<file path="config.mk">
export PLATFORM = ihp-sg13g2
export DESIGN_NAME = seq_pattern_tx_101_flat
export DESIGN_NICKNAME = d
export VERILOG_FILES = /design/src/rtl/seq_pattern_tx_101_pkg.sv /design/src/rtl/seq_pattern_tx_101_if.sv /design/src/rtl/seq_pattern_tx_101.sv /design/src/flat_wrapper.sv
export SDC_FILE = /design/constraint.sdc
export NUM_CORES = 1
export LEC_CHECK = 0
export BUFFER_PORTS_ARGS = -buffer_cell sg13g2_buf_2
export CORE_AREA = 24 24 90 93
export CTS_BUF_LIST = sg13g2_buf_16
export CTS_CLUSTER_DIAMETER = 40
export CTS_CLUSTER_SIZE = 8
export DETAILED_ROUTE_END_ITERATION = 6
export DIE_AREA = 0 0 114 117
export PLACE_DENSITY = 0.83
export SLEW_MARGIN = 20
export SYNTH_ARGS = -nofsm -noshare
export SYNTH_HDL_FRONTEND = slang
export SYNTH_SLANG_ARGS = --single-unit
export TNS_END_PERCENT = 1
</file>
<file path="constraint.sdc">
create_clock -name clk -period 1.16 [get_ports clk]
set_input_delay 0.058 -clock clk [delete_from_list [all_inputs] [get_ports clk]]
set_output_delay 0.058 -clock clk [all_outputs]
set_load 0.03 [all_outputs]
</file>
<file path="src/rtl/seq_pattern_tx_101_pkg.sv">
// Shared definitions for the "101" link transmitter: state encoding and line-pattern constants.
package seq_pattern_pkg;

    typedef enum logic [2:0] {
        ST_IDLE   = 3'd0,
        ST_PRE_A  = 3'd1,
        ST_PRE_B  = 3'd2,
        ST_PRE_C  = 3'd3,
        ST_DATA   = 3'd4,
        ST_STUFF  = 3'd5,
        ST_PARITY = 3'd6,
        ST_GUARD  = 3'd7
    } state_t;

    localparam logic [2:0] PREAMBLE     = 3'b101;
    // Two-bit line history (older bit first) after which a 1 would complete "101".
    localparam logic [1:0] STUFF_PREFIX = 2'b10;

endpackage

</file>
<file path="src/rtl/seq_pattern_tx_101_if.sv">
// Word handshake between a producer (master) and the serial transmitter (slave).
interface seq_pattern_tx_101_if #(
    parameter int DATA_W = 8
);
    logic              in_valid;
    logic              in_ready;
    logic [DATA_W-1:0] in_data;

    modport master (output in_valid, output in_data, input in_ready);
    modport slave  (input in_valid, input in_data, output in_ready);
endinterface

</file>
<file path="src/rtl/seq_pattern_tx_101.sv">
// Serial "101"-preamble frame transmitter with zero-stuffing so a line detector fires once per frame.
// Optional even-parity bit after the payload when SEQ_PATTERN_TX_PARITY_EN is defined.
module seq_pattern_tx_101
    import seq_pattern_pkg::*;
#(
    parameter int DATA_W = 8,
    parameter int GUARD  = 2
) (
    input  logic                 clk,
    input  logic                 reset_n,
    seq_pattern_tx_101_if.slave  in_if,
    output logic                 out,
    output logic [2:0]           state,
    output logic                 busy
);

    localparam int         CNT_W      = $clog2(DATA_W + 1);
    localparam logic [3:0] GUARD_INIT = 4'(GUARD - 1);

    state_t              state_q;
    logic [DATA_W-1:0]   shift_q;
    logic [CNT_W-1:0]    bit_cnt;
    logic [3:0]          guard_cnt;
    logic [1:0]          hist;
    logic [1:0]          hist_now;
`ifdef SEQ_PATTERN_TX_PARITY_EN
    logic                par_q;
`endif

    // Line history including the bit currently on the wire; decides stuffing for the next bit.
    assign hist_now = {hist[0], out};

    assign in_if.in_ready = (state_q == ST_IDLE);
    assign busy           = (state_q != ST_IDLE);
    assign state          = state_q;

    function automatic logic need_stuff(input logic [1:0] h, input logic b);
        return (h == STUFF_PREFIX) && b;
    endfunction

    always_ff @(posedge clk or negedge reset_n) begin
        if (!reset_n) begin
            state_q   <= ST_IDLE;
            out       <= 1'b0;
            shift_q   <= '0;
            bit_cnt   <= '0;
            guard_cnt <= '0;
            hist      <= '0;
`ifdef SEQ_PATTERN_TX_PARITY_EN
            par_q     <= 1'b0;
`endif
        end else begin
            hist <= (state_q == ST_IDLE) ? 2'b00 : hist_now;
            case (state_q)
                ST_IDLE: begin
                    out <= 1'b0;
                    if (in_if.in_valid) begin
                        shift_q <= in_if.in_data;
                        bit_cnt <= CNT_W'(DATA_W);
`ifdef SEQ_PATTERN_TX_PARITY_EN
                        par_q   <= ^in_if.in_data;
`endif
                        state_q <= ST_PRE_A;
                        out     <= PREAMBLE[2];
                    end
                end
                ST_PRE_A: begin
                    state_q <= ST_PRE_B;
                    out     <= PREAMBLE[1];
                end
                ST_PRE_B: begin
                    state_q <= ST_PRE_C;
                    out     <= PREAMBLE[0];
                end
                ST_PRE_C, ST_DATA: begin
                    if (bit_cnt != '0) begin
                        if (need_stuff(hist_now, shift_q[DATA_W-1])) begin
                            state_q <= ST_STUFF;
                            out     <= 1'b0;
                        end else begin
                            state_q <= ST_DATA;
                            out     <= shift_q[DATA_W-1];
                            shift_q <= shift_q << 1;
                            bit_cnt <= bit_cnt - CNT_W'(1);
                        end
                    end else begin
`ifdef SEQ_PATTERN_TX_PARITY_EN
                        if (need_stuff(hist_now, par_q)) begin
                            state_q <= ST_STUFF;
                            out     <= 1'b0;
                        end else begin
                            state_q <= ST_PARITY;
                            out     <= par_q;
                        end
`else
                        state_q   <= ST_GUARD;
                        out       <= 1'b0;
                        guard_cnt <= GUARD_INIT;
`endif
                    end
                end
                // A stuffed zero is always followed by the bit it deferred.
                ST_STUFF: begin
                    if (bit_cnt != '0) begin
                        state_q <= ST_DATA;
                        out     <= shift_q[DATA_W-1];
                        shift_q <= shift_q << 1;
                        bit_cnt <= bit_cnt - CNT_W'(1);
                    end else begin
`ifdef SEQ_PATTERN_TX_PARITY_EN
                        state_q <= ST_PARITY;
                        out     <= par_q;
`else
                        state_q   <= ST_GUARD;
                        out       <= 1'b0;
                        guard_cnt <= GUARD_INIT;
`endif
                    end
                end
`ifdef SEQ_PATTERN_TX_PARITY_EN
                ST_PARITY: begin
                    state_q   <= ST_GUARD;
                    out       <= 1'b0;
                    guard_cnt <= GUARD_INIT;
                end
`endif
                ST_GUARD: begin
                    out <= 1'b0;
                    if (guard_cnt == 4'd0) begin
                        state_q <= ST_IDLE;
                    end else begin
                        guard_cnt <= guard_cnt - 4'd1;
                    end
                end
                default: begin
                    state_q <= ST_IDLE;
                    out     <= 1'b0;
                end
            endcase
        end
    end

endmodule

</file>
<file path="src/flat_wrapper.sv">
// flat-port wrapper written by rule: the top's interface ports become plain ports
module seq_pattern_tx_101_flat import seq_pattern_pkg::*;
#(
    parameter int DATA_W = 8,
    parameter int GUARD  = 2
)
  (clk, reset_n, out, state, busy, in_if_in_valid, in_if_in_data, in_if_in_ready);
  seq_pattern_tx_101_if #(.DATA_W(DATA_W)) in_if_i ();
  input  logic clk;
  input  logic reset_n;
  output logic out;
  output logic [2:0] state;
  output logic busy;
  input wire logic [$bits(in_if_i.in_valid)-1:0] in_if_in_valid;
  input wire logic [$bits(in_if_i.in_data)-1:0] in_if_in_data;
  output wire logic [$bits(in_if_i.in_ready)-1:0] in_if_in_ready;
  assign in_if_i.in_valid = in_if_in_valid;
  assign in_if_i.in_data = in_if_in_data;
  assign in_if_in_ready = in_if_i.in_ready;
  seq_pattern_tx_101 #(.DATA_W(DATA_W), .GUARD(GUARD)) u_core (.clk(clk), .reset_n(reset_n), .in_if(in_if_i), .out(out), .state(state), .busy(busy));
endmodule
</file>
==> results of run 1 <==
[where the power goes]
| part | internal [W] | switching (W) | total (W) |
|---|---|---|---|
| combinational | 0.000659 | 0.000687 | 0.00135 |
| sequential | 0.00146 | 0.000168 | 0.00163 |
| clock | 0.000634 | 0.000224 | 0.000858 |
[metrics by stage]
stage	total power, W	std cells	hold slack (ps)
after floorplan	0.00261	120	155
after detailed placement	0.00288	142	280
final	0.00383	153	170
after global routing	0.00405	153	168
after CTS	0.00377	150	157
after global placement	0.00282	142	271
[synthesized netlist by cell type]
cell and count:
sg13g2_buf_8 2, sg13g2_or4_1 1, sg13g2_nand3b_1 2, sg13g2_buf_1 2, sg13g2_or2_1 1, sg13g2_nand3_1 4, sg13g2_o21ai_1 16, sg13g2_dfrbpq_1 21
sg13g2_and2_1 5, sg13g2_nor3_2 1, sg13g2_a22oi_1 4, sg13g2_nor2b_1 5, sg13g2_nand2_2 1, sg13g2_a21oi_1 5, sg13g2_buf_4 1, sg13g2_nand2_1 7
sg13g2_and3_2 1, sg13g2_inv_1 4, sg13g2_nor4_1 2, sg13g2_mux2_1 13, sg13g2_nor3_1 2, sg13g2_nor2_1 9, sg13g2_a21o_1 1, sg13g2_nand4_1 2
sg13g2_nand2b_2 1, sg13g2_nand2b_1 7
[layout by cell type (no fill, tap or decap), types with 3 or more instances in the layout]
master and count:
sg13g2_mux2_1 13, sg13g2_o21ai_1 16, sg13g2_nand2_1 6, sg13g2_nand2b_1 7, sg13g2_buf_1 9, sg13g2_a21oi_1 5
sg13g2_nor2_1 9, sg13g2_buf_2 19, sg13g2_dfrbpq_1 18, sg13g2_buf_16 5, sg13g2_dfrbpq_2 3, sg13g2_inv_1 7
sg13g2_a22oi_1 4, sg13g2_and2_1 4, sg13g2_nand3_1 4, sg13g2_nor2b_1 5
[state kept, by name (all words and copies together), names as in the netlist]
name and cells:
u_core.state 3, u_core.shift_q 8, u_core.bit_cnt 4, u_core.hist 1
u_core.guard_cnt 4, u_core.out 1
[routing by layer]
layer | track usage (%) | up-vias | wire [um]
Metal3 | 5.74 | 38 | 1470
Metal5 | 0 | - | 0
Metal2 | 12.6 | 441 | 2270
Metal1 | - | 507 | -
Metal4 | 0.173 | 0 | 178
[critical path, delay by kind of cell, from the launching register on]
kind                   cells  cell delay, ps
muxes                      1             130
and+or+nand+nor            3             400
AOI/OAI and AO/OA          1             170
buffers and inverters      1             100
DFF                        1             190
[area by class of cell]
class / instances / area (sq um) / area share [%]
Inverter: 4 / 21.8 / 0.856
Clock buffer: 5 / 227 / 8.92
Multi-Input combinational cell: 90 / 978 / 38.4
Clock inverter: 3 / 16.3 / 0.642
Sequential cell: 21 / 1030 / 40.7
Timing Repair Buffer: 30 / 267 / 10.5
[worst paths after layout]
check                           depth (start not counted)                   to  slack (ps)
worst max-delay path                                    6    u_core.shift_q[4]          50
worst min-delay path                                    1    u_core.shift_q[6]         170
worst max register to register                          6    u_core.shift_q[4]          50
worst min register to register                          2  u_core.guard_cnt[3]         280
max in group asynchronous                               2      u_core.state[1]         670
min in group clk                                        4    u_core.shift_q[0]         200
[cell families after synthesis]
logic type | share of synthesized area, %
simple gates | 22.7
buf+inv | 4.71
compound gates | 11.9
flops | 49.4
mux | 11.3
[repair_timing]
| action | CTS | global route |
|---|---|---|
| gates cloned | 0 | 0 |
| setup buffers | 0 | 3 |
| pin swaps | 1 | 4 |
| resized for setup | 2 | 5 |
| setup endpoints to repair | 7 | 13 |
==> results.sh, run 1 <==
export IMPL_netlist_instances=120
export IMPL_worst_path_arrival_time_ps=1130
export IMPL_cts_hold_repair_buffers=0
export IMPL_crit_start="u_core.state[2]"
export IMPL_worstPathMaxFanout=5
export IMPL_route_detailed_wl_per_inst_um=25.6
export IMPL_io_pins=17
export IMPL_num_fill_cells=206
export IMPL_post_route_clock_skew_ps=1.35
export IMPL_timing_max_cap_violations=0
export IMPL_achievable_frequency_mhz=900
export IMPL_core_area_sq_um=4230
export IMPL_p_leak_nw=125
export IMPL_finalHoldViolCount=0
export IMPL_min_period_ps=1110
export IMPL_synth_area_top_cells="sg13g2_dfrbpq_1 (49%), sg13g2_mux2_1 (11%), sg13g2_o21ai_1 (7.0%)"
export IMPL_antenna_fix_cells=0
export IMPL_gr_usage_all_layers_pct=4.45
export IMPL_first_pass_grt_wire_length_um=6340
export IMPL_grt_overflow=0
export IMPL_r2r_start="u_core.state[2]"
export IMPL_via_count=986
export IMPL_rsz0062_at_grt="true"
export IMPL_final_net_count=163
export IMPL_fin_setup_tns_ps=0
export IMPL_flow_area_growth_from_synthesis_pct=22.2
export IMPL_synth_area_per_cell_sq_um=17.3
export IMPL_crit_path_cell_trace="nand3b_1, and2_2, o21ai_1, nand2_2, buf_4, mux2_1"
export IMPL_worstSkewPairLatency_ps=130
export IMPL_floorplan_tapcells=0
export IMPL_initial_utilization_pct=49.2
export IMPL_outcome="finished, final reports clean"
export IMPL_drc=0
export IMPL_timing_final_setup_violations=0
export IMPL_vertical_die_dimension_um=117
export IMPL_ir_drop_v=0.00929
export IMPL_power_density_nw_per_um2=1510
export IMPL_fanout_violations=0
export IMPL_timing_max_transition_violations_final=0
export IMPL_viasPerCell=6.44
export IMPL_cts_reportedPaths_clkPinSlew_ps=20
export IMPL_place_congestion=0.455
export IMPL_cp_slowest_stage_delay_ps=190
export IMPL_grt_pass1_vias=985
export IMPL_dp_hpwl_um=2890
export IMPL_ys_ff_latch=21
export IMPL_cts_htree_levels=2
export IMPL_slowest_stage="sg13g2_dfrbpq_2"
export IMPL_setup_slack_ps=48.4
export IMPL_slew_limit_headroom_pct=89.9
export IMPL_clock_tree_root_cell="sg13g2_buf_16"
export IMPL_synthDominantAreaCellType="sg13g2_dfrbpq_1"
export IMPL_tritoncts_buffer_count=5
export IMPL_routed_wirelength_um=3920
export IMPL_maximum_number_of_pins_on_one_net_before_global_route_repair=9
export IMPL_worst_endpoint_required_ps=1170
export IMPL_fp_dieW_um=114
export IMPL_ys_seq_area_share_pct=49.4
export IMPL_worstMarginPinSlew_ps=253
export IMPL_antenna_violations_before_repair=0
export IMPL_netlist_area_leader_share_pct=49.4
export IMPL_layout_cell_area_non_filler_sq_um=2540
export IMPL_placed_cell_area_sq_um=2240
export IMPL_cts_tree="built"
export IMPL_drt_iter0_drc=109
export IMPL_setup_worst_path_end_class="flop"
export IMPL_hold_crit_path_type="input port to asynchronous set/reset pin"
export IMPL_ys_warnings_count=1
export IMPL_pre_cts_ws_ps=-5.05
export IMPL_design_die_area_sq_um=13300
export IMPL_synthesis_area_sq_um=2080
export IMPL_final_core_utilization_pct=60.2
export IMPL_synth_nets=131
export IMPL_drtAntennaViolNets=0
export IMPL_min_period_over_period_pct=95.8
export IMPL_share_of_cells_above_drive_strength_1_pct=24.2
export IMPL_place_port_buffers=16
export IMPL_timing_setup_critical_path_class="flop to flop"
export IMPL_numClockSinks=21
export IMPL_yosys_cell_types_count=26
export IMPL_clock_path_buffers=2
export IMPL_num_rows=17
export IMPL_start_kind="flop"
export IMPL_detailedRoute_firstPassIterationCount=4
(Power assumes the default switching activity.)
==> run 2: changes to the inputs <==
--- a/config.mk
+++ b/config.mk
@@ -5,14 +5,15 @@
 export SDC_FILE = /design/constraint.sdc
 export NUM_CORES = 1
 export LEC_CHECK = 0
+export ABC_CLOCK_PERIOD_IN_PS = 1160
 export BUFFER_PORTS_ARGS = -buffer_cell sg13g2_buf_2
-export CORE_AREA = 24 24 90 93
+export CORE_AREA = 24 24 89 92
 export CTS_BUF_LIST = sg13g2_buf_16
 export CTS_CLUSTER_DIAMETER = 40
 export CTS_CLUSTER_SIZE = 8
 export DETAILED_ROUTE_END_ITERATION = 6
-export DIE_AREA = 0 0 114 117
-export PLACE_DENSITY = 0.83
+export DIE_AREA = 0 0 113 116
+export PLACE_DENSITY = 0.85
 export SLEW_MARGIN = 20
 export SYNTH_ARGS = -nofsm -noshare
 export SYNTH_HDL_FRONTEND = slang
==> run 2 against run 1 <==
Against the previous run:
- the run now ends with negative setup slack unresolved
- clock skew is essentially flat
- sequential share of layout area is essentially flat
- worst hold slack lost 17 ps
- combinational power grew 7%
- setup slack lost 87 ps
- first-iteration DRC count grew 15%
- clock power is essentially flat
- register-to-register slack lost 90 ps
- final area is essentially flat
- sequential cell count is the same
- largest cell class unchanged
==> results.sh, run 2 (synthesis gave the netlist of run 1 again) <==
export IMPL_outcome="complete, but fails checks"
export IMPL_violations_in_the_final_reports="negative setup slack"
export IMPL_placed_cell_area_sq_um=2240
export IMPL_io_pins=17
export IMPL_vertical_die_dimension_um=116
export IMPL_finalHoldViolCount=0
export IMPL_power_density_nw_per_um2=1540
export IMPL_maximum_number_of_pins_on_one_net_before_global_route_repair=9
export IMPL_cts_tree="built"
export IMPL_share_comb_of_total_power_pct=36.8
export IMPL_share_of_cells_above_drive_strength_1_pct=23.2
export IMPL_antenna_fix_cells=0
export IMPL_seqPwrFrac_pct=41.3
export IMPL_crit_path_cell_trace="nand3b_1, and2_2, o21ai_1, nand2_2, buf_8, mux2_1"
export IMPL_layout_common_cells="sg13g2_buf_2 (21), sg13g2_dfrbpq_1 (18), sg13g2_o21ai_1 (16), sg13g2_mux2_1 (13), sg13g2_buf_1 (10)"
export IMPL_final_net_count=165
export IMPL_setup_worst_path_end_class="flop"
export IMPL_design_die_area_sq_um=13100
export IMPL_slew_limit_headroom_pct=90.8
export IMPL_detailedRoute_firstPassIterationCount=4
export IMPL_fin_setup_tns_ps=-203
export IMPL_fp_dieW_um=113
export IMPL_wl_metal2_um=2550
export IMPL_place_port_buffers=16
export IMPL_layout_cells_most_common="sg13g2_buf_2"
export IMPL_worstMarginPinSlew_ps=230
export IMPL_timing_setup_critical_path_class="flop to flop"
export IMPL_flow_area_growth_from_synthesis_pct=22.3
export IMPL_cts_reportedPaths_clkPinSlew_ps=20
export IMPL_reg2reg_setup_slack_ps=-40
export IMPL_worst_path_arrival_time_ps=1210
export IMPL_first_pass_grt_wire_length_um=6690
export IMPL_layout_top_registers="u_core.shift_q x8, u_core.bit_cnt x4, u_core.guard_cnt x4"
export IMPL_drt_iter0_drc=125
export IMPL_timing_max_transition_violations_final=0
export IMPL_gr_usage_all_layers_pct=4.73
export IMPL_initial_utilization_pct=50.0
export IMPL_post_route_clock_skew_ps=1.08
export IMPL_timing_max_cap_violations=0
export IMPL_fanout_violations=0
export IMPL_rsz0062_at_grt="true"
export IMPL_sw_frac_of_total_pct=29.1
export IMPL_cellInternalPower_w=0.00278
export IMPL_family_with_the_most_delay_on_the_worst_path="simple AND/OR/NAND/NOR gates"
export IMPL_switchingPower_w=0.00114
export IMPL_pre_cts_ws_ps=5.38
export IMPL_grt_pass1_vias=991
export IMPL_hold_ws_ps=153
export IMPL_antenna_violations_before_repair=0
export IMPL_numClockSinks=21
export IMPL_routed_wirelength_um=4470
export IMPL_start_kind="flop"
export IMPL_slowest_stage="sg13g2_dfrbpq_2"
export IMPL_core_area_sq_um=4160
export IMPL_drtAntennaViolNets=0
export IMPL_num_rows=17
export IMPL_p_leak_nw=122
export IMPL_numPlacedInstances=142
export IMPL_critical_path_buf_inv_count=1
export IMPL_cts_hold_repair_buffers=0
export IMPL_place_congestion=0.502
export IMPL_min_period_over_period_pct=103
export IMPL_clock_tree_root_cell="sg13g2_buf_16"
export IMPL_ir_drop_v=0.0107
export IMPL_routed_wl_metal4_um=402
export IMPL_setup_slack_ps=-39.0
export IMPL_fin_cells=155
export IMPL_grt_overflow=0
export IMPL_timing_final_setup_violations=9
export IMPL_drc=0
export IMPL_via_count=1056
export IMPL_dp_hpwl_um=3160
export IMPL_largest_register_ffs=8
export IMPL_clock_path_buffers=2
export IMPL_power_share_clock_pct=21.9
export IMPL_cp_slowest_stage_delay_ps=200
export IMPL_viasPerCell=6.81
export IMPL_worst_r2r_cell_count=6
export IMPL_largest_register="u_core.shift_q"
export IMPL_floorplan_tapcells=0
export IMPL_tritoncts_buffer_count=5
export IMPL_min_period_ps=1200
export IMPL_r2r_end="u_core.shift_q[3]"
export IMPL_layout_cell_area_non_filler_sq_um=2550
export IMPL_worstPathMaxFanout=5
export IMPL_worst_endpoint_required_ps=1170
export IMPL_worstSkewPairLatency_ps=130
export IMPL_route_detailed_wl_per_inst_um=28.8
export IMPL_r2r_start="u_core.state[2]"
export IMPL_hold_crit_path_type="input port to asynchronous set/reset pin"
export IMPL_cts_htree_levels=2
export IMPL_detailroute_wirelength_metal3_um=1520
export IMPL_achievable_frequency_mhz=834
[run 2: through the flow]
step	total power [W]	utilization, %
final	0.00393	61.1
after global routing	0.00411	61.1
after CTS	0.00383	60.2
after detailed placement	0.00289	53.8
after global placement	0.00281	53.8
after floorplan	0.00261	-
[run 2: power groups by stage]
stage               sequential (W)  clock, W  combinational, W
finish                     0.00162  0.000861           0.00144
global route               0.00166  0.000898           0.00155
CTS                        0.00162  0.000867           0.00134
detailed placement         0.00163         0           0.00126
global placement           0.00161         0           0.00121
floorplan                  0.00163         0          0.000976
[run 2: repair_timing]
action,in CTS,in global routing
cloned,0,0
endpoints found under the hold margin,0,0
resized for setup,0,6
setup buffers,2,3
endpoints found under the setup margin,2,10
pin swaps,1,5
[run 2: worst max-delay path by stage]
stage / start / endpoint / slack [ps] / cells past startpoint
CTS: u_core.state[0] / u_core.shift_q[3] / 40 / 6
detailed placement: u_core.state[0] / u_core.shift_q[3] / 5 / 5
floorplan: u_core.state[1] / u_core.shift_q[6] / -30 / 6
global placement: u_core.state[2] / u_core.shift_q[3] / 110 / 5
finish: u_core.state[2] / u_core.shift_q[3] / -40 / 6
global route: u_core.state[2] / u_core.shift_q[3] / -70 / 6
[run 2: routing by layer]
metal	track usage, %	part of all wire, %	up-vias
Metal5	0	0	-
Metal4	0	9.0	0
Metal3	5.66	34	70
Metal2	14.1	57	478
Metal1	-	-	508
[run 2: cell type report]
class	count	area [sq um]
timing repair buffer	32	287
clock buffer	5	227
clock inverter	3	16.3
fill	204	1620
multi-input combinational	90	960
inverter	4	21.8
sequential	21	1030
==> run 3: changes to the inputs <==
--- a/config.mk
+++ b/config.mk
@@ -13,6 +13,7 @@
 export CTS_CLUSTER_SIZE = 8
 export DETAILED_ROUTE_END_ITERATION = 6
 export DIE_AREA = 0 0 113 116
+export GPL_TIMING_DRIVEN = 0
 export PLACE_DENSITY = 0.85
 export SLEW_MARGIN = 20
 export SYNTH_ARGS = -nofsm -noshare
==> run 3 against run 2 <==
Against the previous run:
- the run still ends with negative setup slack unresolved
- worst hold slack improved by 66 ps
- global-route usage increased by 0.35 points
- non-clock buffer count increased by 15
- clock-buffer cell count unchanged
- fmax decreased by 2.2%
- core utilization increased by 6.1 points
- final area increased by 10%
- critical path type unchanged
- critical endpoint unchanged
==> results.sh, run 3 (synthesis gave the netlist of run 1 again) <==
export IMPL_numClockSinks=21
export IMPL_power_share_clock_pct=20.3
export IMPL_cts_tree="built"
export IMPL_viasPerCell=6.79
export IMPL_drtAntennaViolNets=0
export IMPL_worst_endpoint_required_ps=1170
export IMPL_rsz0062_at_grt="true"
export IMPL_setup_worst_path_end_class="flop"
export IMPL_layout_top_registers="u_core.shift_q x8, u_core.bit_cnt x4, u_core.guard_cnt x4"
export IMPL_clock_path_buffers=2
export IMPL_post_route_clock_skew_ps=1.59
export IMPL_num_rows=17
export IMPL_min_period_over_period_pct=106
export IMPL_tritoncts_buffer_count=5
export IMPL_place_congestion=0.501
export IMPL_layout_cells_most_common="sg13g2_buf_1"
export IMPL_finalHoldViolCount=0
export IMPL_dp_hpwl_um=3010
export IMPL_grt_pass1_vias=1056
export IMPL_numPlacedInstances=143
export IMPL_share_comb_of_total_power_pct=42.0
export IMPL_core_area_sq_um=4160
export IMPL_worstSkewPairLatency_ps=130
export IMPL_design_die_area_sq_um=13100
export IMPL_timing_final_setup_violations=11
export IMPL_fp_dieW_um=113
export IMPL_fin_setup_tns_ps=-410
export IMPL_ir_drop_v=0.0117
export IMPL_slew_limit_headroom_pct=90.3
export IMPL_via_count=1155
export IMPL_drt_iter0_drc=113
export IMPL_start_kind="flop"
export IMPL_antenna_violations_before_repair=0
export IMPL_fanout_violations=0
export IMPL_place_port_buffers=16
export IMPL_routed_wirelength_um=4810
export IMPL_grt_overflow=0
export IMPL_outcome="complete, but fails checks"
export IMPL_fin_cells=170
export IMPL_p_leak_nw=115
export IMPL_route_detailed_wl_per_inst_um=28.3
export IMPL_hold_ws_ps=219
export IMPL_seqPwrFrac_pct=37.7
export IMPL_initial_utilization_pct=50.0
export IMPL_detailedRoute_firstPassIterationCount=4
export IMPL_achievable_frequency_mhz=816
export IMPL_antenna_fix_cells=0
export IMPL_power_density_nw_per_um2=1540
export IMPL_cts_reportedPaths_clkPinSlew_ps=20
export IMPL_gr_usage_all_layers_pct=5.08
export IMPL_timing_max_transition_violations_final=0
export IMPL_worst_path_arrival_time_ps=1240
export IMPL_sw_frac_of_total_pct=29.0
export IMPL_wl_metal2_um=2610
export IMPL_cellInternalPower_w=0.00306
export IMPL_share_of_cells_above_drive_strength_1_pct=25.9
export IMPL_largest_register="u_core.shift_q"
export IMPL_violations_in_the_final_reports="negative setup slack"
export IMPL_drc=0
export IMPL_switchingPower_w=0.00125
export IMPL_layout_common_cells="sg13g2_buf_1 (20), sg13g2_buf_2 (19), sg13g2_dfrbpq_1 (18), sg13g2_o21ai_1 (16), sg13g2_mux2_1 (13)"
export IMPL_vertical_die_dimension_um=116
export IMPL_worstPathMaxFanout=8
export IMPL_cts_htree_levels=2
export IMPL_maximum_number_of_pins_on_one_net_before_global_route_repair=9
export IMPL_routed_wl_metal4_um=513
export IMPL_timing_max_cap_violations=0
export IMPL_clock_tree_root_cell="sg13g2_buf_16"
export IMPL_final_net_count=180
export IMPL_setup_slack_ps=-65.8
export IMPL_final_core_utilization_pct=67.2
export IMPL_first_pass_grt_wire_length_um=7120
export IMPL_io_pins=17
export IMPL_largest_register_ffs=8
export IMPL_hold_crit_path_type="input port to flop"
export IMPL_cts_hold_repair_buffers=0
export IMPL_detailroute_wirelength_metal3_um=1680
export IMPL_worstMarginPinSlew_ps=243
export IMPL_min_period_ps=1230
export IMPL_floorplan_tapcells=0
export IMPL_flow_area_growth_from_synthesis_pct=34.5
export IMPL_timing_setup_critical_path_class="flop to flop"
[run 3: power groups by stage]
stage	combinational, W	sequential (W)	clock [W]
2_1_floorplan	0.000976	0.00163	0
3_3_place_gp	0.00126	0.00160	0
3_5_place_dp	0.00135	0.00162	0
4_1_cts	0.00162	0.00163	0.000874
5_1_grt	0.00193	0.00166	0.000911
6_report	0.00181	0.00163	0.000874
[run 3: worst paths after layout]
check | startpoint | endpoint | slack, ps | cells past startpoint
max | u_core.state[1] | u_core.shift_q[3] | -70 | 7
min | in_if_in_data[6] | u_core.shift_q[6] | 220 | 3
max reg2reg | u_core.state[1] | u_core.shift_q[3] | -70 | 7
min reg2reg | u_core.guard_cnt[3] | u_core.guard_cnt[3] | 280 | 2
max in group asynchronous | reset_n | u_core.state[0] | 760 | 2
min in group asynchronous | reset_n | u_core.bit_cnt[2] | 280 | 2
[run 3: metal layers]
| layer | vias to the layer above | GRT usage, % | share of wire, % |
|---|---|---|---|
| Metal2 | 543 | 14.9 | 54 |
| Metal5 | - | 0 | 0 |
| Metal3 | 74 | 5.88 | 35 |
| Metal4 | 0 | 0.492 | 11 |
| Metal1 | 538 | - | - |
[run 3: what timing repair did]
item,CTS,global route
setup buffers,12,9
cloned,0,0
endpoints found under the setup margin,14,15
gates resized for setup,19,6
pin swaps,6,5
[run 3: per-stage QoR]
step	total power [W]	instance area (sq um)	setup slack (ps)
finish	0.00431	2800	-65.8
global route	0.00450	2800	-109
CTS	0.00412	2690	7.51
detailed placement	0.00296	2290	-281
global placement	0.00286	2240	-108
floorplan	0.00261	2090	-29.4
[run 3: area by class of cell]
cell class,count,area (sq um)
fill,174,1360
sequential,21,1030
multi-input combinational,90,973
timing repair buffer,44,474
clock buffer,5,227
buffer,3,54.4
inverter,4,21.8
clock inverter,3,16.3
[run 3: critical path, stage by stage, from the launching register on]
cell,delay [ps]
sg13g2_dfrbpq_2,190
sg13g2_buf_8,80
sg13g2_nand2b_2,120
sg13g2_o21ai_1,150
sg13g2_nand3_1,200
sg13g2_nand2_2,110
sg13g2_buf_8,100
sg13g2_mux2_1,160
